<file path="config.mk">
export PLATFORM = asap7
export DESIGN_NAME = mdio_phy_recep
export DESIGN_NICKNAME = d
export VERILOG_FILES = /design/src/rtl/mdio_pkg.sv /design/src/rtl/mdio_shift_out.sv /design/src/rtl/mdio_phy_recep.sv
export SDC_FILE = /design/constraint.sdc
export NUM_CORES = 1
export LEC_CHECK = 0
export BUFFER_PORTS_ARGS = -buffer_cell BUFx2_ASAP7_75t_R
export CAP_MARGIN = 20
export CORE_MARGIN = 3
export CORE_UTILIZATION = 53
export CORNER = BC
export DETAILED_ROUTE_END_ITERATION = 16
export GPL_TIMING_DRIVEN = 0
export PLACE_DENSITY_LB_ADDON = 0.1
export RECOVER_POWER = 50
export SYNTH_ARGS = -nofsm -noshare
export SYNTH_HDL_FRONTEND = slang
export SYNTH_SLANG_ARGS = --single-unit
</file>
<file path="constraint.sdc">
# times in ps, capacitances in fF
create_clock -name MDC -period 230 [get_ports MDC]
set_input_delay 11.5 -clock MDC [delete_from_list [all_inputs] [get_ports MDC]]
set_output_delay 11.5 -clock MDC [all_outputs]
set_load 10 [all_outputs]
</file>
<file path="src/rtl/mdio_pkg.sv">
`default_nettype none
// +--------------------------------------------------------------------------+
// | mdio_pkg: shared MDIO frame encodings for mdio_phy_recep                 |
// | Rev 1.0                                                                  |
// +--------------------------------------------------------------------------+
package mdio_pkg;

  typedef enum logic [2:0] {
    S_IDLE  = 3'd0,
    S_ST2   = 3'd1,
    S_OP    = 3'd2,
    S_PHYAD = 3'd3,
    S_REGAD = 3'd4,
    S_TA    = 3'd5,
    S_DATA  = 3'd6
  } state_t;

  localparam int DATA_W = 16;

  localparam logic [1:0] ST_C22 = 2'b01;
  localparam logic [1:0] ST_C45 = 2'b00;

  localparam logic [1:0] OP_C22_WR     = 2'b01;
  localparam logic [1:0] OP_C22_RD     = 2'b10;
  localparam logic [1:0] OP_C45_ADDR   = 2'b00;
  localparam logic [1:0] OP_C45_WR     = 2'b01;
  localparam logic [1:0] OP_C45_RD_INC = 2'b10;
  localparam logic [1:0] OP_C45_RD     = 2'b11;

  localparam logic [1:0] TA_WR = 2'b10;

  // Both C45 read opcodes have op[1] set; C22 has a single read opcode.
  function automatic logic op_is_read(input logic c45, input logic [1:0] op);
    return c45 ? op[1] : (op == OP_C22_RD);
  endfunction

  function automatic logic op_valid_c22(input logic [1:0] op);
    return (op == OP_C22_WR) || (op == OP_C22_RD);
  endfunction

endpackage
`default_nettype wire

</file>
<file path="src/rtl/mdio_shift_out.sv">
`default_nettype none
// +--------------------------------------------------------------------------+
// | mdio_shift_out: parallel-load, MSB-first serializer; load forces out = 0 |
// | Rev 1.0                                                                  |
// +--------------------------------------------------------------------------+
module mdio_shift_out
  import mdio_pkg::*;
(
  input  logic              clk,
  input  logic              rst_n,
  input  logic              load,
  input  logic              shift,
  input  logic [DATA_W-1:0] din,
  output logic              dout
);

  logic [DATA_W-1:0] r_sr;
  logic              r_dout;

  always_ff @(posedge clk or negedge rst_n) begin
    if (!rst_n) begin
      r_sr   <= '0;
      r_dout <= 1'b0;
    end else if (load) begin
      r_sr   <= din;
      r_dout <= 1'b0;
    end else if (shift) begin
      r_dout <= r_sr[DATA_W-1];
      r_sr   <= {r_sr[DATA_W-2:0], 1'b0};
    end
  end

  assign dout = r_dout;

endmodule
`default_nettype wire

</file>
<file path="src/rtl/mdio_phy_recep.sv">
`default_nettype none
// +--------------------------------------------------------------------------+
// | mdio_phy_recep: PHY-side MDIO frame receiver (C22; C45 with MDIO_C45_EN) |
// | Rev 1.0                                                                  |
// +--------------------------------------------------------------------------+
module mdio_phy_recep
  import mdio_pkg::*;
#(
  parameter logic [4:0] PHY_ADDR = 5'd0,
  parameter int         PRE_LEN  = 32
) (
  input  logic        MDC,
  input  logic        rst,
  input  logic        MDIO_OE,
  input  logic        MDIO_OUT,
  input  logic [15:0] RD_DATA,
  output logic        MDIO_IN,
  output logic        MDIO_IN_OE,
  output logic        RD_STB,
  output logic        WR_STB,
  output logic        MDIO_DONE,
  output logic        ERR,
  output logic [15:0] ADDR,
  output logic [4:0]  DEV_ADDR,
  output logic [15:0] WR_DATA
);

  localparam logic [5:0] C_PRE_LEN = 6'(PRE_LEN);

  state_t      r_state, w_state_n;
  logic [3:0]  r_cnt, w_cnt_n;
  logic [5:0]  r_pre, w_pre_n;
  logic [14:0] r_sh;
  logic [1:0]  r_op, w_op_n;
  logic        r_c45, w_c45_n;
  logic        r_match, w_match_n;

  logic        r_rd_stb, r_wr_stb, r_done, r_err, r_oe;
  logic [15:0] r_addr, r_wr_data;
  logic [4:0]  r_dev;

  logic [15:0] w_sh_next;
  logic [4:0]  w_field;
  logic        w_read;
  logic        w_err, w_rd, w_wr, w_done, w_load, w_shift, w_oe_on, w_release;
  logic        w_set_regad, w_set_dev, w_load_addr, w_inc;

  assign w_sh_next = {r_sh, MDIO_OUT};
  assign w_field   = w_sh_next[4:0];
  assign w_read    = op_is_read(r_c45, r_op);

  always_ff @(posedge MDC or negedge rst) begin
    if (!rst) begin
      r_state <= S_IDLE;
      r_cnt   <= '0;
      r_pre   <= '0;
      r_sh    <= '0;
      r_op    <= '0;
      r_c45   <= 1'b0;
      r_match <= 1'b0;
    end else begin
      r_state <= w_state_n;
      r_cnt   <= w_cnt_n;
      r_pre   <= w_pre_n;
      r_sh    <= w_sh_next[14:0];
      r_op    <= w_op_n;
      r_c45   <= w_c45_n;
      r_match <= w_match_n;
    end
  end

  always_comb begin
    w_state_n   = r_state;
    w_cnt_n     = r_cnt + 4'd1;
    w_pre_n     = r_pre;
    w_op_n      = r_op;
    w_c45_n     = r_c45;
    w_match_n   = r_match;
    w_err       = 1'b0;
    w_rd        = 1'b0;
    w_wr        = 1'b0;
    w_done      = 1'b0;
    w_load      = 1'b0;
    w_shift     = 1'b0;
    w_oe_on     = 1'b0;
    w_release   = 1'b0;
    w_set_regad = 1'b0;
    w_set_dev   = 1'b0;
    w_load_addr = 1'b0;
    w_inc       = 1'b0;
    unique case (r_state)
      S_IDLE: begin
        w_cnt_n = '0;
        if (!MDIO_OE) begin
          w_pre_n = '0;
        end else if (MDIO_OUT) begin
          if (r_pre != C_PRE_LEN) w_pre_n = r_pre + 6'd1;
        end else begin
          w_pre_n = '0;
          if (r_pre == C_PRE_LEN) w_state_n = S_ST2;
        end
      end
      S_ST2: begin
        w_cnt_n = '0;
        if (!MDIO_OE) begin
          w_err = 1'b1;
        end else if (MDIO_OUT == ST_C22[0]) begin
          w_c45_n   = 1'b0;
          w_state_n = S_OP;
        end else begin
`ifdef MDIO_C45_EN
          w_c45_n   = 1'b1;
          w_state_n = S_OP;
`else
          w_err = 1'b1;
`endif
        end
      end
      S_OP: begin
        if (!MDIO_OE) begin
          w_err = 1'b1;
        end else if (r_cnt == 4'd1) begin
          w_op_n  = w_sh_next[1:0];
          w_cnt_n = '0;
          if (!r_c45 && !op_valid_c22(w_sh_next[1:0])) w_err = 1'b1;
          else w_state_n = S_PHYAD;
        end
      end
      S_PHYAD: begin
        if (!MDIO_OE) begin
          w_err = 1'b1;
        end else if (r_cnt == 4'd4) begin
          w_match_n = (w_field == PHY_ADDR);
          w_cnt_n   = '0;
          w_state_n = S_REGAD;
        end
      end
      S_REGAD: begin
        // Foreign frames are only counted through, never flagged.
        if (r_match && !MDIO_OE) begin
          w_err = 1'b1;
        end else if (r_cnt == 4'd4) begin
          w_cnt_n   = '0;
          w_state_n = S_TA;
          if (r_match) begin
            w_set_dev   = r_c45;
            w_set_regad = !r_c45;
            w_rd        = w_read;
          end
        end
      end
      S_TA: begin
        if (r_match && w_read) begin
          if (r_cnt == 4'd0) begin
            w_load  = 1'b1;
            w_oe_on = 1'b1;
          end else if (MDIO_OE) begin
            w_err = 1'b1;
          end else begin
            w_shift   = 1'b1;
            w_cnt_n   = '0;
            w_state_n = S_DATA;
          end
        end else if (r_match && (!MDIO_OE ||
                     (MDIO_OUT != (r_cnt[0] ? TA_WR[0] : TA_WR[1])))) begin
          w_err = 1'b1;
        end else if (r_cnt != 4'd0) begin
          w_cnt_n   = '0;
          w_state_n = S_DATA;
        end
      end
      S_DATA: begin
        if (r_match && w_read) begin
          if (MDIO_OE) begin
            w_err = 1'b1;
          end else if (r_cnt == 4'd15) begin
            w_done    = 1'b1;
            w_release = 1'b1;
            w_inc     = r_c45 && (r_op == OP_C45_RD_INC);
            w_state_n = S_IDLE;
          end else begin
            w_shift = 1'b1;
          end
        end else if (r_match && !MDIO_OE) begin
          w_err = 1'b1;
        end else if (r_cnt == 4'd15) begin
          w_state_n = S_IDLE;
          if (r_match) begin
            w_done      = 1'b1;
            w_load_addr = r_c45 && (r_op == OP_C45_ADDR);
            w_wr        = !(r_c45 && (r_op == OP_C45_ADDR));
          end
        end
      end
      default: w_state_n = S_IDLE;
    endcase
    if (w_err) begin
      w_state_n = S_IDLE;
      w_cnt_n   = '0;
      w_pre_n   = '0;
      w_release = 1'b1;
    end
  end

  always_ff @(posedge MDC or negedge rst) begin
    if (!rst) begin
      r_rd_stb  <= 1'b0;
      r_wr_stb  <= 1'b0;
      r_done    <= 1'b0;
      r_err     <= 1'b0;
      r_oe      <= 1'b0;
      r_addr    <= '0;
      r_dev     <= '0;
      r_wr_data <= '0;
    end else begin
      r_rd_stb <= w_rd && !w_err;
      r_wr_stb <= w_wr && !w_err;
      r_done   <= w_done && !w_err;
      r_err    <= w_err;
      if (w_release)    r_oe <= 1'b0;
      else if (w_oe_on) r_oe <= 1'b1;
      if (w_set_regad)      r_addr <= {11'b0, w_field};
      else if (w_load_addr) r_addr <= w_sh_next;
      else if (w_inc)       r_addr <= r_addr + 16'd1;
      if (w_set_regad)    r_dev <= '0;
      else if (w_set_dev) r_dev <= w_field;
      if (w_wr) r_wr_data <= w_sh_next;
    end
  end

  // A release also reloads zero so the line idles low once dropped.
  mdio_shift_out u_shift_out (
    .clk   (MDC),
    .rst_n (rst),
    .load  (w_load | w_release),
    .shift (w_shift),
    .din   (w_load ? RD_DATA : 16'h0000),
    .dout  (MDIO_IN)
  );

  assign MDIO_IN_OE = r_oe;
  assign RD_STB     = r_rd_stb;
  assign WR_STB     = r_wr_stb;
  assign MDIO_DONE  = r_done;
  assign ERR        = r_err;
  assign ADDR       = r_addr;
  assign DEV_ADDR   = r_dev;
  assign WR_DATA    = r_wr_data;

endmodule
`default_nettype wire

</file>
<file path="asap7_excerpts/config.mk">
# Some lines of asap7/config.mk
# A value set with ?= is a default, which the design's own settings replace.
export DONT_USE_CELLS          = *x1p*_ASAP7* *xp*_ASAP7*
export DONT_USE_CELLS          += SDF* ICG*
export PLACE_DENSITY ?= 0.60
export MIN_ROUTING_LAYER       ?= M2
export MIN_CLK_ROUTING_LAYER   ?= M4
export MAX_ROUTING_LAYER       ?= M7
</file>
<file path="asap7_excerpts/tech.lef">
# Some lines of asap7/lef/asap7_tech_1x_201209.lef
LAYER M2
  TYPE ROUTING ;
  DIRECTION HORIZONTAL ;
  WIDTH 0.018 ;
  PITCH 0.045 0.036 ;
END M2
LAYER M3
  TYPE ROUTING ;
  DIRECTION VERTICAL ;
  PITCH 0.036 ;
  WIDTH 0.018 ;
END M3
LAYER M4
  TYPE ROUTING ;
  DIRECTION HORIZONTAL ;
  PITCH 0.048 ;
  WIDTH 0.024 ;
END M4
LAYER M5
  TYPE ROUTING ;
  DIRECTION VERTICAL ;
  PITCH 0.048 ;
  WIDTH 0.024 ;
END M5
LAYER M6
  TYPE ROUTING ;
  DIRECTION HORIZONTAL ;
  PITCH 0.064 ;
  WIDTH 0.032 ;
END M6
LAYER M7
  TYPE ROUTING ;
  DIRECTION VERTICAL ;
  PITCH 0.064 ;
  WIDTH 0.032 ;
  TYPE ROUTING ;
  DIRECTION VERTICAL ;
END M7
# Some lines of asap7/lef/asap7sc7p5t_28_R_1x_220121a.lef
SITE asap7sc7p5t
  CLASS CORE ;
  SIZE 0.054 BY 0.270 ;
END asap7sc7p5t
</file>
<file path="asap7_excerpts/setRC.tcl">
# Some lines of asap7/setRC.tcl
# kohm/um and fF/um, for estimates until the routed wires are extracted.
set_layer_rc -layer M2 -resistance 4.62311E-02 -capacitance 1.84542E-01
set_layer_rc -layer M3 -resistance 3.63251E-02 -capacitance 1.53955E-01
set_layer_rc -layer M4 -resistance 2.03083E-02 -capacitance 1.89434E-01
set_layer_rc -layer M5 -resistance 1.93005E-02 -capacitance 1.71593E-01
set_layer_rc -layer M6 -resistance 1.18619E-02 -capacitance 1.76146E-01
set_layer_rc -layer M7 -resistance 1.25311E-02 -capacitance 1.47030E-01
set_wire_rc -signal -resistance 3.23151E-02 -capacitance 1.73323E-01
set_wire_rc -clock -resistance 5.13971E-02 -capacitance 1.44549E-01
</file>
<file path="asap7_excerpts/cells.lib">
/* Parts of the Liberty data used for synthesis and timing (excerpt, values as in the source).
   Cells: for some kinds of gate, the type with the most instances after synthesis (run 1). It also
   covers part of the worst setup path after layout (run 1). Delay tables are given for some arcs of
   that path, cut to the rows and columns near its slews and loads. All files have the units and
   conditions of the first. Everything else is left out. */
/* asap7/lib/NLDM/asap7sc7p5t_INVBUF_RVT_FF_nldm_220122.lib.gz */
library (asap7sc7p5t_INVBUF_RVT_FF_nldm_211120) {
  delay_model : table_lookup;
  capacitive_load_unit (1,ff);
  leakage_power_unit : "1pW";
  time_unit : "1ps";
  voltage_unit : "1V";
  input_threshold_pct_fall : 50;
  input_threshold_pct_rise : 50;
  nom_temperature : 0;
  nom_voltage : 0.77;
  output_threshold_pct_fall : 50;
  output_threshold_pct_rise : 50;
  slew_lower_threshold_pct_fall : 10;
  slew_lower_threshold_pct_rise : 10;
  slew_upper_threshold_pct_fall : 90;
  slew_upper_threshold_pct_rise : 90;
  operating_conditions (PVT_0P77V_0C) {
    process : 1;
    temperature : 0;
    voltage : 0.77;
  }
  lu_table_template (delay_template_7x7_x1) {
    variable_1 : input_net_transition;
    variable_2 : total_output_net_capacitance;
  }
  cell (BUFx2_ASAP7_75t_R) {
    area : 0.0729;
    leakage_power () {
      value : 86.9786;
    }
    pin (Y) {
      direction : output;
      function : "A";
    }
    pin (A) {
      direction : input;
      capacitance : 0.577042;
      rise_capacitance : 0.577042;
      fall_capacitance : 0.576706;
    }
  }
  cell (BUFx3_ASAP7_75t_R) {
    area : 0.08748;
    pin (Y) {
      direction : output;
      function : "A";
      timing () {
        related_pin : "A";
        timing_sense : positive_unate;
        timing_type : combinational;
        cell_fall (delay_template_7x7_x1) {
          index_1 ("5, 10");
          index_2 ("2.88, 5.76, 11.52");
          values ( \
            "13.7857, 16.5021, 21.2998", \
            "15.4008, 18.1104, 22.91" \
          );
        }
      }
    }
    pin (A) {
      direction : input;
      capacitance : 0.693513;
      rise_capacitance : 0.693366;
      fall_capacitance : 0.693513;
    }
  }
  cell (INVx1_ASAP7_75t_R) {
    area : 0.04374;
    leakage_power () {
      value : 32.6162;
    }
    pin (Y) {
      direction : output;
      function : "!A";
    }
    pin (A) {
      direction : input;
      capacitance : 0.683716;
      rise_capacitance : 0.683678;
      fall_capacitance : 0.683716;
    }
  }
  cell (INVx2_ASAP7_75t_R) {
    area : 0.05832;
    pin (Y) {
      direction : output;
      function : "!A";
      timing () {
        related_pin : "A";
        timing_sense : negative_unate;
        timing_type : combinational;
        cell_fall (delay_template_7x7_x1) {
          index_1 ("40, 80, 160");
          index_2 ("1.44, 2.88, 5.76");
          values ( \
            "8.81972, 12.6278, 18.3764", \
            "10.8972, 15.9492, 23.5895", \
            "13.0908, 19.7824, 30.0078" \
          );
        }
      }
    }
    pin (A) {
      direction : input;
      capacitance : 1.32045;
      rise_capacitance : 1.31949;
      fall_capacitance : 1.32045;
    }
  }
}
/* asap7/lib/NLDM/asap7sc7p5t_OA_RVT_FF_nldm_211120.lib.gz */
library (asap7sc7p5t_OA_RVT_FF_nldm_211120) {
  lu_table_template (delay_template_7x7_x1) {
    variable_1 : input_net_transition;
    variable_2 : total_output_net_capacitance;
  }
  cell (OA21x2_ASAP7_75t_R) {
    area : 0.10206;
    leakage_power () {
      value : 118.393;
    }
    pin (Y) {
      direction : output;
      function : "(A1 * B) + (A2 * B)";
      timing () {
        related_pin : "A2";
        timing_sense : positive_unate;
        timing_type : combinational;
        cell_rise (delay_template_7x7_x1) {
          index_1 ("5, 10");
          index_2 ("1.44, 2.88");
          values ( \
            "15.2143, 17.7537", \
            "16.5926, 19.1316" \
          );
        }
      }
    }
    pin (A1) {
      direction : input;
      capacitance : 0.618357;
      rise_capacitance : 0.61012;
      fall_capacitance : 0.618357;
    }
    pin (A2) {
      direction : input;
      capacitance : 0.64849;
      rise_capacitance : 0.64849;
      fall_capacitance : 0.648421;
    }
    pin (B) {
      direction : input;
      capacitance : 0.636321;
      rise_capacitance : 0.636321;
      fall_capacitance : 0.629252;
    }
  }
}
/* asap7/lib/NLDM/asap7sc7p5t_SIMPLE_RVT_FF_nldm_211120.lib.gz */
library (asap7sc7p5t_SIMPLE_RVT_FF_nldm_250407) {
  lu_table_template (delay_template_7x7) {
    variable_1 : input_net_transition;
    variable_2 : total_output_net_capacitance;
  }
  cell (NAND2x1_ASAP7_75t_R) {
    area : 0.08748;
    cell_leakage_power : 73.0228;
    leakage_power () {
      value : 73.0228;
    }
    pin (Y) {
      direction : output;
      function : "(!A) + (!B)";
    }
    pin (A) {
      direction : input;
      capacitance : 1.07898;
      rise_capacitance : 1.07898;
      fall_capacitance : 1.04531;
    }
    pin (B) {
      direction : input;
      capacitance : 1.08055;
      rise_capacitance : 1.07894;
      fall_capacitance : 1.08055;
    }
  }
  cell (NAND3x2_ASAP7_75t_R) {
    area : 0.2916;
    pin (Y) {
      direction : output;
      function : "(!A) + (!B) + (!C)";
      timing () {
        related_pin : "A";
        timing_sense : negative_unate;
        timing_type : combinational;
        cell_rise (delay_template_7x7) {
          index_1 ("20, 40");
          index_2 ("2.88, 5.76, 11.52");
          values ( \
            "14.1875, 18.5609, 26.5269", \
            "18.5901, 24.2868, 33.3329" \
          );
        }
      }
    }
    pin (A) {
      direction : input;
      capacitance : 2.8911;
      rise_capacitance : 2.88096;
      fall_capacitance : 2.8911;
    }
    pin (B) {
      direction : input;
      capacitance : 2.82094;
      rise_capacitance : 2.82094;
      fall_capacitance : 2.73117;
    }
    pin (C) {
      direction : input;
      capacitance : 2.6173;
      rise_capacitance : 2.6173;
      fall_capacitance : 2.52003;
    }
  }
  cell (OR3x2_ASAP7_75t_R) {
    area : 0.10206;
    pin (Y) {
      direction : output;
      function : "(A) + (B) + (C)";
      timing () {
        related_pin : "A";
        timing_sense : positive_unate;
        timing_type : combinational;
        cell_fall (delay_template_7x7) {
          index_1 ("10, 20, 40");
          index_2 ("1.44, 2.88, 5.76");
          values ( \
            "23.9562, 26.8677, 31.597", \
            "26.8068, 29.7121, 34.4338", \
            "32.2855, 35.246, 39.9826" \
          );
        }
      }
    }
    pin (A) {
      direction : input;
      capacitance : 0.654571;
      rise_capacitance : 0.654571;
      fall_capacitance : 0.653536;
    }
    pin (B) {
      direction : input;
      capacitance : 0.613134;
      rise_capacitance : 0.601292;
      fall_capacitance : 0.613134;
    }
    pin (C) {
      direction : input;
      capacitance : 0.643408;
      rise_capacitance : 0.630368;
      fall_capacitance : 0.643408;
    }
  }
}
/* asap7/lib/NLDM/asap7sc7p5t_SEQ_RVT_FF_nldm_220123.lib */
library (asap7sc7p5t_SEQ_RVT_FF_nldm_220123) {
  cell (DFFASRHQNx1_ASAP7_75t_R) {
    area : 0.37908;
    leakage_power () {
      value : 190.671;
    }
    pin (QN) {
      direction : output;
      function : "IQN";
    }
    pin (CLK) {
      direction : input;
      capacitance : 0.503152;
      rise_capacitance : 0.503152;
      fall_capacitance : 0.502958;
    }
    pin (D) {
      direction : input;
      capacitance : 0.623429;
      rise_capacitance : 0.623429;
      fall_capacitance : 0.620511;
    }
    pin (RESETN) {
      direction : input;
      capacitance : 0.802909;
      rise_capacitance : 0.802909;
      fall_capacitance : 0.800303;
    }
    pin (SETN) {
      direction : input;
      capacitance : 1.16446;
      rise_capacitance : 1.16211;
      fall_capacitance : 1.16446;
    }
    ff (IQN,IQNN) {
      clear : "!SETN";
      clocked_on : "CLK";
      next_state : "!D";
      preset : "!RESETN";
    }
  }
}
</file>
# --- Use of the excerpt's cells after synthesis (run 1) ---
synth_cell_usage:
  columns: ["lib_cell", "n", "area_um2"]
  rows:
  - ["INVx1", 75, 3.280]
  - ["DFFASRHQNx1", 74, 28.052]
  - ["OA21x2", 70, 7.144]
  - ["NAND2x1", 47, 4.112]
  - ["BUFx2", 32, 2.333]
  - ["BUFx3", 7, 0.612]
  - ["OR3x2", 2, 0.204]
  - ["INVx2", 2, 0.117]
  - ["NAND3x2", 1, 0.292]
  - ["types not in the excerpt (29)", 140, 14.726]
  - ["total", 450, 60.872]

# --- Worst setup path after layout (run 1), arc by arc ---
# Loads are pin plus wire capacitance. Wire resistance can move a delay away from a plain table lookup.
layout_path_start:
  path_kind: "register to register"
  launch_clock_arrival_ps: 47.2
layout_arcs:
  columns: ["lib_cell", "pins", "edge_in_out", "wire_delay_in_ps", "in_slew_ps", "fanout", "load_cap_fF", "arc_delay_ps"]
  rows:
  - ["DFFASRHQNx1", "CLK to QN", "rise to rise", 0.0, 19.2, 5, 4.78, 56.4]
  - ["INVx2", "A to Y", "rise to fall", 0.6, 40.2, 5, 4.65, 16.0]
  - ["OR3x2", "A to Y", "fall to fall", 0.2, 21.8, 5, 5.00, 33.5]
  - ["OA21x2", "A1 to Y", "fall to fall", 0.5, 20.3, 1, 0.69, 19.0]
  - ["OA21x2", "A2 to Y", "fall to fall", 0.0, 6.3, 2, 1.90, 17.9]
  - ["BUFx3", "A to Y", "fall to fall", 0.4, 9.6, 10, 10.48, 20.6]
  - ["NAND3x2", "A to Y", "fall to rise", 1.7, 23.2, 3, 4.77, 17.7]
  - ["BUFx6f", "A to Y", "rise to rise", 0.4, 24.9, 5, 4.32, 16.7]
  - ["OA21x2", "A2 to Y", "rise to rise", 0.8, 9.0, 1, 0.78, 15.1]
layout_capture:
  arrival_ps: 265.0
  required_ps: 263.7
  slack_ps: -1.3

==> key figures, run 1 <==
Status
  • Outcome: complete, but fails checks
  • Violated checks: negative hold slack, negative setup slack

Setup path
  • Setup CP Type: register to register
  • Setup crit start kind: register
  • WP data required: ~260 ps
  • Crit. End Element: register
  • Arr. time, crit path: 265 ps
  • Worst-path fanout max: 10
  • Crit path from: r_cnt[2]$_DFF_PN0_
  • FF-to-FF Start: r_cnt[2]$_DFF_PN0_

Drt
  • WL per Instance: 1.79 um
  • Post-route ant nets: 0
  • Initial drt markers: 109
  • Vias per Instance: 6.46
  • Total Wirelength: 1320 um
  • DRT M2 WL: 470 um
  • 1st-pass router iterations: 4
  • M4 wire length: 146 um
  • M3 wire len: 662 um
  • DRC: 0
  • Total number of vias: 4751

CTS
  • Clk sinks: 74
  • Clock transition at path regs: 20 ps
  • CTS buffer count: 9
  • H-tree depth: 3
  • CTS tree: built
  • Max clock buf depth: 2
  • CTS root buffer: BUFx4
  • Worst-skew pair later-pin latency: 48 ps

Timing
  • RSZ-0062 raised after global routing: yes
  • Final Setup Violations: 14
  • Worst-Margin Slew: 139 ps
  • Crit path time final: 231 ps
  • Fin. Hold Viols: 14
  • Max Clock Freq: about 4300 MHz
  • Final Max Slew Viols: 0
  • Hold_ws: -7.36 ps
  • Setup slack after layout: -1.30 ps
  • Worst Clk Skew: 3.44 ps
  • Final Cycle Share: 101%
  • Max-slew headroom: a little under three fifths

Yosys
  • Synth Instances: 450
  • Register bit total from synthesis: 74
  • Sequential share of the synthesized area: 46.1%
  • Synth cell types: 38
  • Synthesized cell area: 60.9 um^2
  • Ys Warns: 1
  • Syn Area/Cell: approximately 0.14 um^2

Placed design
  • Port Buffers: 46
  • Dpl hpwl: between 900 and 1000 um
  • GPL Wtd Cong: ~0.56
  • Post-placement cell count: 660

Floorplanning
  • Initial Utilization: 55.5%
  • Core footprint: 110 um^2
  • Die area: around 280 um^2
  • Site row count: 38
  • I/O pin cnt: 63
  • Die H: 16.7 um
  • Die X: 16.7 um

Final layout
  • Non-filler cells, final: 735
  • Area grow syn2layout: 27.1%
  • Commonest non-fill, non-tap cell in the layout: BUFx2
  • Fin nets: 674
  • # diodes: 0
  • Layout fillers: 590
  • Commonest cells after routing, fill and taps aside: 111 x BUFx2, 74 x DFFASRHQNx1, 74 x TIEHIx1
  • Share of cells above drive strength 1: about two fifths

Global route
  • Overall Global Routing Usage: 5.66%
  • Largest net degree at the start of global routing: 75
  • Total grt overflow: 0
  • Vias in the first global route: around 4300
  • First-pass GRT wire length: 2110 um

Flow run
  • Max_cap viols: 0

Power
  • Leakage: 45.3 nW
  • Power Density: 10800 nW/um^2
  • VDD IR max: between 4 and 5 mV

Worst hold path
  • HP Class: primary input to async pin
[where the power goes]
part	leakage, nW	switching [mW]	total [mW]	internal, mW
sequential	8.01	0.00803	0.334	0.326
combinational	35.7	0.0894	0.135	0.0454
clock	1.57	0.187	0.370	0.183
total	45.3	0.284	0.839	0.554
[flip-flops by register name (all words and copies together), names as in the netlist]
| register | count |
|---|---|
| r_pre | 6 |
| ADDR | 5 |
| u_shift_out.dout | 1 |
| u_shift_out.r_sr | 16 |
| r_state | 3 |
| RD_STB | 1 |
| MDIO_IN_OE | 1 |
| WR_DATA | 16 |
| MDIO_DONE | 1 |
| r_cnt | 4 |
| ERR | 1 |
| r_op | 2 |
| r_match | 1 |
| WR_STB | 1 |
| r_sh | 15 |
[cells in the mapped netlist]
cell / count / share of area (%)
AND2x2: 11 / 1.6
AND3x1: 20 / 2.9
AND4x1: 13 / 2.2
AND5x1: 2 / 0.38
AO21x1: 16 / 2.3
AO221x1: 2 / 0.48
AO22x1: 1 / 0.22
AO32x1: 16 / 3.1
AOI211x1: 2 / 0.57
AOI21x1: 4 / 0.77
AOI221x1: 1 / 0.34
AOI22x1: 1 / 0.24
BUFx2: 32 / 3.8
BUFx3: 7 / 1.0
BUFx6f: 3 / 0.72
DFFASRHQNx1: 74 / 46
INVx1: 75 / 5.4
INVx2: 2 / 0.19
NAND2x1: 47 / 6.8
NAND3x1: 1 / 0.26
NAND3x2: 1 / 0.48
NOR2x1: 5 / 0.72
OA211x2: 3 / 0.57
OA21x2: 70 / 12
OA22x2: 2 / 0.48
OA31x2: 1 / 0.36
OA33x2: 1 / 0.24
OAI21x1: 5 / 0.96
OR2x2: 2 / 0.29
OR2x6: 1 / 0.29
OR3x1: 14 / 2.0
OR3x2: 2 / 0.34
OR4x1: 7 / 1.2
OR5x1: 1 / 0.19
TIEHIx1: 1 / 0.072
TIELOx1: 1 / 0.072
XNOR2x2: 2 / 0.53
XOR2x2: 1 / 0.26
[worst paths after layout]
path,cells past startpoint,to,slack [ps]
min reg2reg,1,r_sh[13]$_DFF_PN0_,29
min in group MDC,5,u_shift_out.r_sr[2]$_DFFE_PN0P_,8
max,8,u_shift_out.r_sr[14]$_DFFE_PN0P_,-1
max reg2reg,8,u_shift_out.r_sr[14]$_DFFE_PN0P_,-1
min,2,ADDR[4]$_DFFE_PN0P_,-7
max in group asynchronous,3,r_pre[1]$_DFFE_PN0P_,123
[what timing repair did]
item,4_1_cts,5_1_grt
resized for setup,13,8
hold buffers,37,1
cloned,0,1
endpoints found under the hold margin,19,40
pin swaps,5,6
setup buffers,15,6
endpoints found under the setup margin,18,24
[logic make-up after synthesis]
family                    share of synthesized area [%]
buffers and inverters                              11.1
xor gates and xnor gates                          0.790
AOI/OAI and AO/OA                                  22.3
DFF                                                46.1
other                                             0.144
and+or+nand+nor                                    19.5
[metal layers]
layer | GRT usage (%) | part of all wire [%] | vias up
M7 | 0 | 0 | -
M6 | 0 | 0 | 0
M5 | 1.57 | 3.0 | 0
M4 | 1.77 | 11 | 50
M3 | 11.6 | 50 | 310
M2 | 12.5 | 36 | 2579
M1 | - | - | 1812
[final cells by class]
type / count / area, um^2 / area share [%]
buffer: 40 / 3.44 / 4.45
clock buffer: 12 / 1.56 / 2.02
clock inverter: 4 / 0.365 / 0.471
inverter: 77 / 3.48 / 4.50
multi-input combinational: 255 / 26.1 / 33.7
sequential: 74 / 28.1 / 36.2
tap: 76 / 2.22 / 2.86
tie: 90 / 3.94 / 5.09
timing repair buffer: 107 / 8.24 / 10.6
[critical path: stages (launching register included)]
cell	delay (ps)
DFFASRHQNx1	56
INVx2	16
OR3x2	33
OA21x2	19
OA21x2	18
BUFx3	21
NAND3x2	18
BUFx6f	17
OA21x2	15
[through the flow]
step	cell area, um^2	util (%)	setup WS, ps	TNS (ps)	power, mW
after global routing	77.4	70.5	-5.63	-71.8	0.861
after CTS	76.4	69.7	0.421	0	0.840
after floorplan	64.7	-	0.268	0	0.435
final	77.4	70.5	-1.30	-7.87	0.839
after detailed placement	70.3	64.1	-20.0	-212	0.463
after global placement	70.3	64.1	-19.3	-203	0.463
No activity file was read; power rests on OpenSTA's default activity.
==> run 2: changes to the inputs <==
- ABC_AREA: unset -> 1
==> run 2 against run 1 <==
Against the previous run: register-to-register slack better by 4 ps; largest cell class unchanged; non-clock buffer count up 9; total power fell by 3.8%; cell area up 2.2%; sequential share of layout area down 0.77 points; hold slack gained 14 ps; sequential power up 8.4%; clock power down 5.7%; critical endpoint is now u_shift_out.r_sr[11]$_DFFE_PN0P_; the flow now finishes without violations; die area shrank 0.99%.
==> key figures, run 2 <==
Yosys
  • Synth Flop Type: DFFASRHQNx1
  • Synth cell types: 31
  • Synth area leaders: DFFASRHQNx1 47%, AOI21x1 7.8%, NOR2x1 6.6%
  • Synthesized cell area: 59.9 um^2
  • Register bit total from synthesis: 74
  • Synth Instances: ~430
  • Top cell type's share of synthesized area: 46.8%
  • Syn Area/Cell: 0.138 um^2
  • Sequential share of the synthesized area: 46.8%
  • Most area-hungry cell type in the Yosys netlist: DFFASRHQNx1
  • Synth top cells by count: 74 x DFFASRHQNx1, 73 x INVx1, 45 x NOR2x1
  • Ys Warns: 1
  • Async set-or-reset flop fraction in the synthesized netlist: 100%
  • Count leader, synth: DFFASRHQNx1

Setup path
  • R2r endpoint: u_shift_out.r_sr[11]$_DFFE_PN0P_
  • CP max stage delay: approximately 50 ps
  • Critical path cell sequence: BUFx3, INVx1, NOR2x1, NAND2x1, OAI21x1, NAND2x1, NAND3x2, NOR3x2, BUFx6f, BUFx6f, AOI21x1, AOI21x1
  • R2R setup slack: 3 ps
  • Critical Path Slowest Stage Cell: DFFASRHQNx1
  • WP buf/inv: 4
  • Crit-path leading delay family: simple AND/OR/NAND/NOR gates
  • Crit. End Element: register
  • Setup crit start kind: register
  • WP data required: 264 ps
  • Crit path from: r_cnt[1]$_DFF_PN0_
  • Worst-path fanout max: 10
  • Cells on worst reg2reg path: 12
  • Arr. time, crit path: 262 ps
  • Critical Path Stages: 12
  • Setup CP Type: register to register
  • FF-to-FF Start: r_cnt[1]$_DFF_PN0_
  • Worst Setup EP: u_shift_out.r_sr[11]$_DFFE_PN0P_

Floorplanning
  • Die X: 16.6 um
  • Die H: 16.6 um
  • I/O pin cnt: between 60 and 70
  • Die area: 277 um^2
  • Initial Utilization: 55.2%
  • Site row count: 38
  • Core footprint: 109 um^2

Power
  • Leakage: 50.3 nW
  • VDD IR max: 6.43 mV
  • Power Density: 10200 nW/um^2

Placed design
  • GPL Wtd Cong: 0.522
  • Dpl hpwl: 875 um
  • Port Buffers: 46

Drt
  • Post-route ant nets: 0
  • Vias per Instance: between 5 and 6
  • DRC: 0
  • Total Wirelength: 1220 um
  • 1st-pass router iterations: 2
  • WL per Instance: 1.64 um
  • Total number of vias: between 4000 and 5000
  • Initial drt markers: 139

Final layout
  • Commonest non-fill, non-tap cell in the layout: BUFx2
  • Fin util: between 70% and 80%
  • Area grow syn2layout: 31.9%
  • # diodes: 0
  • Fin nets: 680
  • Share of cells above drive strength 1: 35.6%
  • Commonest cells after routing, fill and taps aside: 118 x BUFx2, 74 x DFFASRHQNx1, 74 x TIEHIx1

Timing
  • Final Cycle Share: 98.8%
  • Final Setup Violations: 0
  • Max Clock Freq: roughly 4400 MHz
  • Crit path time final: between 200 and 250 ps
  • Final Max Slew Viols: 0
  • Worst-Margin Slew: 140 ps
  • Hold_ws: ~6.6 ps
  • RSZ-0062 raised after global routing: yes
  • Worst Clk Skew: 4.68 ps
  • Final setup TNS: 0 ps
  • Max-slew headroom: 56.4%
  • Fin. Hold Viols: 0

Global route
  • Overall Global Routing Usage: 5.23%
  • Total grt overflow: 0
  • Vias in the first global route: 3899
  • Largest net degree at the start of global routing: 75
  • First-pass GRT wire length: 1920 um

CTS
  • CTS root buffer: BUFx2
  • CTS tree: built
  • H-tree depth: 3
  • Worst-skew pair later-pin latency: around 48 ps
  • Clk sinks: 74
  • Max clock buf depth: 2
  • Clock transition at path regs: between 20 and 30 ps
  • CTS buffer count: 9

Worst hold path
  • HP Class: primary input to register

Status
  • Outcome: completed

Flow run
  • Max_cap viols: 0
## run 2: cell count changes after synthesis, moves of 10 or more
cell,previous run,this run
OR3x1,14,0
OAI21x1,5,20
NOR2x1,5,45
BUFx2,32,22
AND4x1,13,3
AND2x2,11,26
NAND2x1,47,36
AOI21x1,4,40
AO32x1,16,0
AO21x1,16,37
OA21x2,70,6
## run 2: logic make-up (layout without fill, tap and decap cells)
kind of cell	after synthesis	count (layout)	synth area share, %
other	2	90	0.146
AO/OA/AOI/OAI	106	106	18.7
buffers and inverters	107	250	10.2
flip-flops	74	74	46.8
AND/OR/NAND/NOR	142	142	23.3
XOR/XNOR	3	3	0.803
## run 2: worst min-delay path by stage
| stage | start | endpoint | slack, ps | depth (start not counted) |
|---|---|---|---|---|
| 2_1_floorplan | rst | ADDR[0]$_DFFE_PN0P_ | -5 | 0 |
| 3_3_place_gp | MDIO_OUT | r_sh[0]$_DFF_PN0_ | 22 | 1 |
| 3_5_place_dp | MDIO_OUT | r_sh[0]$_DFF_PN0_ | 23 | 1 |
| 4_1_cts | RD_DATA[1] | u_shift_out.r_sr[1]$_DFFE_PN0P_ | 5 | 6 |
| 5_1_grt | RD_DATA[1] | u_shift_out.r_sr[1]$_DFFE_PN0P_ | 3 | 6 |
| 6_report | RD_DATA[1] | u_shift_out.r_sr[1]$_DFFE_PN0P_ | 7 | 6 |
## run 2: report_power, final
group | total, mW | switching, mW | internal [mW]
logic | 0.0954 | 0.0641 | 0.0313
clock network | 0.349 | 0.179 | 0.170
registers | 0.362 | 0.00344 | 0.358
## run 2: layer usage
layer / track usage (%) / wire [um] / up-vias
M1: - / - / 1696
M2: 11.9 / 469 / 2293
M3: 10.5 / 620 / 194
M4: 1.32 / 85 / 44
M5: 1.58 / 42 / 0
M6: 0 / 0 / 0
M7: 0 / 0 / -
## run 2: what timing repair did
| item | CTS | global route |
|---|---|---|
| endpoints found under the setup margin | 37 | 34 |
| hold buffers | 37 | 4 |
| pin swaps | 12 | 11 |
| resized for setup | 15 | 9 |
| setup buffers | 22 | 16 |
| endpoints found under the hold margin | 19 | 33 |
| cloned | 0 | 1 |
## run 2: worst reg2reg max path, delay by kind of cell (launching register included)
family / cells / stage delay [ps]
AOI/OAI and AO/OA: 3 / 31
DFF: 1 / 49
buffers and inverters: 4 / 59
and+or+nand+nor: 5 / 75
## run 2: metrics by stage
step	cell area (um^2)	total power [mW]	setup slack (ps)	instances
after floorplan	63.9	0.431	-22.7	522
after global placement	69.5	0.451	-44.9	644
after detailed placement	69.5	0.452	-45.5	644
after CTS	76.8	0.808	0.899	719
after global routing	79.1	0.833	-6.11	741
final	79.1	0.806	2.67	741
## run 2: area by class of cell
type,instances,area (um^2)
inverter,78,3.62
tap,76,2.22
sequential,74,28.1
clock buffer,13,1.53
buffer,29,2.76
multi-input combinational,251,26.3
timing repair buffer,127,10.4
tie,90,3.94
clock inverter,3,0.292
fill,560,29.5
==> run 3: changes to the inputs <==
- PLACE_DENSITY: unset -> 0.8
- PLACE_DENSITY_LB_ADDON: 0.1 -> unset
- SLEW_MARGIN: unset -> 0
- SYNTH_HIERARCHICAL: unset -> 1
- SYNTH_MINIMUM_KEEP_SIZE: unset -> 0
==> run 3 against run 2 <==
Against the previous run: the run now ends with negative setup slack unresolved; cell area grew 5.9%; register-to-register slack got worse by 30 ps; clock power decreased by 6.0%; worst setup slack worse by 30 ps; utilization down 2.4 points; wire length is 12% higher; clock skew fell by 1.1 ps; total power fell by 12%; critical path depth rose by 3; sequential power shrank 18%; clock-buffer cell count fell by 2; hold slack worse by 0.83 ps; critical endpoint is now u_shift_out/r_sr[8]$_DFFE_PN0P_; highest routed layer unchanged.
==> key figures, run 3 <==
Yosys
  • Syn Area/Cell: 0.134 um^2
  • Synth area leaders: DFFASRHQNx1 43%, NAND2x1 6.2%, NOR2x1 6.2%
  • Async set-or-reset flop fraction in the synthesized netlist: 100%
  • Sequential share of the synthesized area: 43.1%
  • Register bit total from synthesis: 74
  • Synth top cells by count: 85 x INVx1, 74 x DFFASRHQNx1, 46 x NAND2x1, 46 x NOR2x1, 38 x AND3x1
  • Most area-hungry cell type in the Yosys netlist: DFFASRHQNx1
  • Synth Instances: 485
  • Count leader, synth: INVx1
  • Ys Warns: 33
  • Synth Flop Type: DFFASRHQNx1
  • Synthesized cell area: 65.2 um^2
  • Synth cell types: 37
  • Top cell type's share of synthesized area: around 43%

CTS
  • Max clock buf depth: 2
  • H-tree depth: 3
  • Clock transition at path regs: 19 ps
  • CTS tree: built
  • Worst-skew pair later-pin latency: 48 ps
  • CTS buffer count: 9
  • Clk sinks: 74
  • CTS root buffer: BUFx4

Timing
  • Worst-Margin Slew: 138 ps
  • RSZ-0062 raised after global routing: yes
  • Final Cycle Share: 112%
  • Crit path time final: 257 ps
  • Max-slew headroom: 56.8%
  • Max Clock Freq: slightly below 4000 MHz
  • Hold_ws: 5.79 ps
  • Final Setup Violations: 17
  • Final Max Slew Viols: 0
  • Fin. Hold Viols: 0
  • Setup slack after layout: -27.4 ps
  • Worst Clk Skew: 3.58 ps

Final layout
  • Reg area: 28.1 um^2
  • Area grow syn2layout: 28.5%
  • # diodes: 0
  • Commonest cells after routing, fill and taps aside: 96 x BUFx2, 82 x INVx1, 74 x DFFASRHQNx1, 74 x TIEHIx1, 44 x NAND2x1
  • Layout fillers: 613
  • Share of cells above drive strength 1: roughly 35%
  • Fin nets: roughly 720
  • Footprint of the multi-input gates: 29.8 um^2
  • Commonest non-fill, non-tap cell in the layout: BUFx2

Drt
  • Initial drt markers: 88
  • Vias per Instance: 5.87
  • DRC: 0
  • WL per Instance: 1.73 um
  • Total Wirelength: 1360 um
  • Post-route ant nets: 0
  • 1st-pass router iterations: 4
  • Total number of vias: around 4600

Status
  • Violated checks: negative setup slack
  • Outcome: complete, but fails checks

Global route
  • First-pass GRT wire length: ~2100 um
  • Total grt overflow: 0
  • Overall Global Routing Usage: 5.43%
  • Vias in the first global route: 4349
  • Largest net degree at the start of global routing: 75

Placed design
  • Port Buffers: 45
  • Pre-CTS setup slack: -76.6 ps
  • Dpl hpwl: 948 um
  • GPL Wtd Cong: 0.526

Setup path
  • WP data required: 264 ps
  • Crit. End Element: register
  • Setup CP Type: register to register
  • Worst-path fanout max: 5
  • Setup crit start kind: register
  • Arr. time, crit path: 291 ps

Worst hold path
  • HP Class: primary input to async pin

Power
  • VDD IR max: 7.15 mV
  • Power Density: ~8500 nW/um^2
  • Leakage: 49.6 nW

Floorplanning
  • Die X: 17.1 um
  • Site row count: 40
  • Die area: approximately 300 um^2
  • Initial Utilization: 54.8%
  • Die H: between 15 and 20 um
  • I/O pin cnt: 63
  • Core footprint: 119 um^2

Flow run
  • Max_cap viols: 0
[run 3: timing repair]
| action | 4_1_cts | 5_1_grt |
|---|---|---|
| endpoints found under the hold margin | 20 | 36 |
| setup buffers | 28 | 13 |
| hold buffers | 25 | 4 |
| gates resized for setup | 13 | 22 |
| pin swaps | 7 | 19 |
| setup endpoints to repair | 21 | 24 |
| cloned | 1 | 1 |
[run 3: cells by family after synthesis]
kind of cell	count (synthesis)	share of synthesized area [%]
and+or+nand+nor	194	30.1
xor gates and xnor gates	7	1.75
buffers and inverters	129	12.0
AOI/OAI and AO/OA	78	12.8
other	3	0.201
DFF	74	43.1
[run 3: cell type report]
type	instances	area share [%]
multi-input cells	279	35.6
clock buffers	11	1.46
tie cells	90	4.70
plain buffers	34	4.28
clock inverters	5	0.540
inverters	94	5.41
repair buffers	117	11.8
well taps	80	2.79
flip-flops and latches	74	33.5
[run 3: final timing paths]
path,from,depth (start not counted),slack [ps],to
worst max-delay path,r_cnt[2]$_DFF_PN0_,15,-27,u_shift_out/r_sr[8]$_DFFE_PN0P_
worst min-delay path,rst,4,6,WR_DATA[15]$_DFFE_PN0P_
worst max register to register,r_cnt[2]$_DFF_PN0_,15,-27,u_shift_out/r_sr[8]$_DFFE_PN0P_
worst min register to register,r_sh[13]$_DFF_PN0_,1,31,r_sh[14]$_DFF_PN0_
max in group asynchronous,rst,5,130,r_sh[13]$_DFF_PN0_
min in group MDC,MDIO_OE,4,7,RD_STB$_DFF_PN0_
[run 3: layer usage]
layer	routed length, um	vias up	share of wire [%]	GRT usage (%)
M1	-	1805	-	-
M2	454	2507	33	11.1
M3	736	234	54	11.7
M4	113	55	8.3	1.61
M5	53	0	3.9	1.76
M6	0	0	0	0
M7	0	-	0	0
[run 3: power by group]
group	switching, mW	internal [mW]	total, mW	leakage [nW]
sequential	0.00346	0.293	0.296	7.68
clock	0.185	0.143	0.328	1.30
combinational	0.0618	0.0250	0.0869	40.6
[run 3: worst max-delay path, cell delays in order, from the launching register on]
cell         delay, ps
DFFASRHQNx1         52
AND2x2              25
NAND2x2             13
NAND2x2              9
NOR2x2               9
NOR2x2              12
NAND2x2             10
NOR2x2              11
OAI21x1             10
INVx2                9
NAND2x2             13
NOR2x2              18
INVx6               12
BUFx12f             15
OAI21x1             12
NAND2x2              8
[run 3: per-stage QoR]
step	area (um^2)	utilization, %	power [mW]	instances	setup TNS (ps)
2_1_floorplan	69.0	-	0.360	572	-764
3_3_place_gp	74.6	62.7	0.379	697	-1084
3_5_place_dp	74.6	62.7	0.379	697	-1133
4_1_cts	81.5	68.5	0.712	767	-471
5_1_grt	83.7	70.4	0.733	784	-600
6_report	83.7	70.4	0.711	784	-431
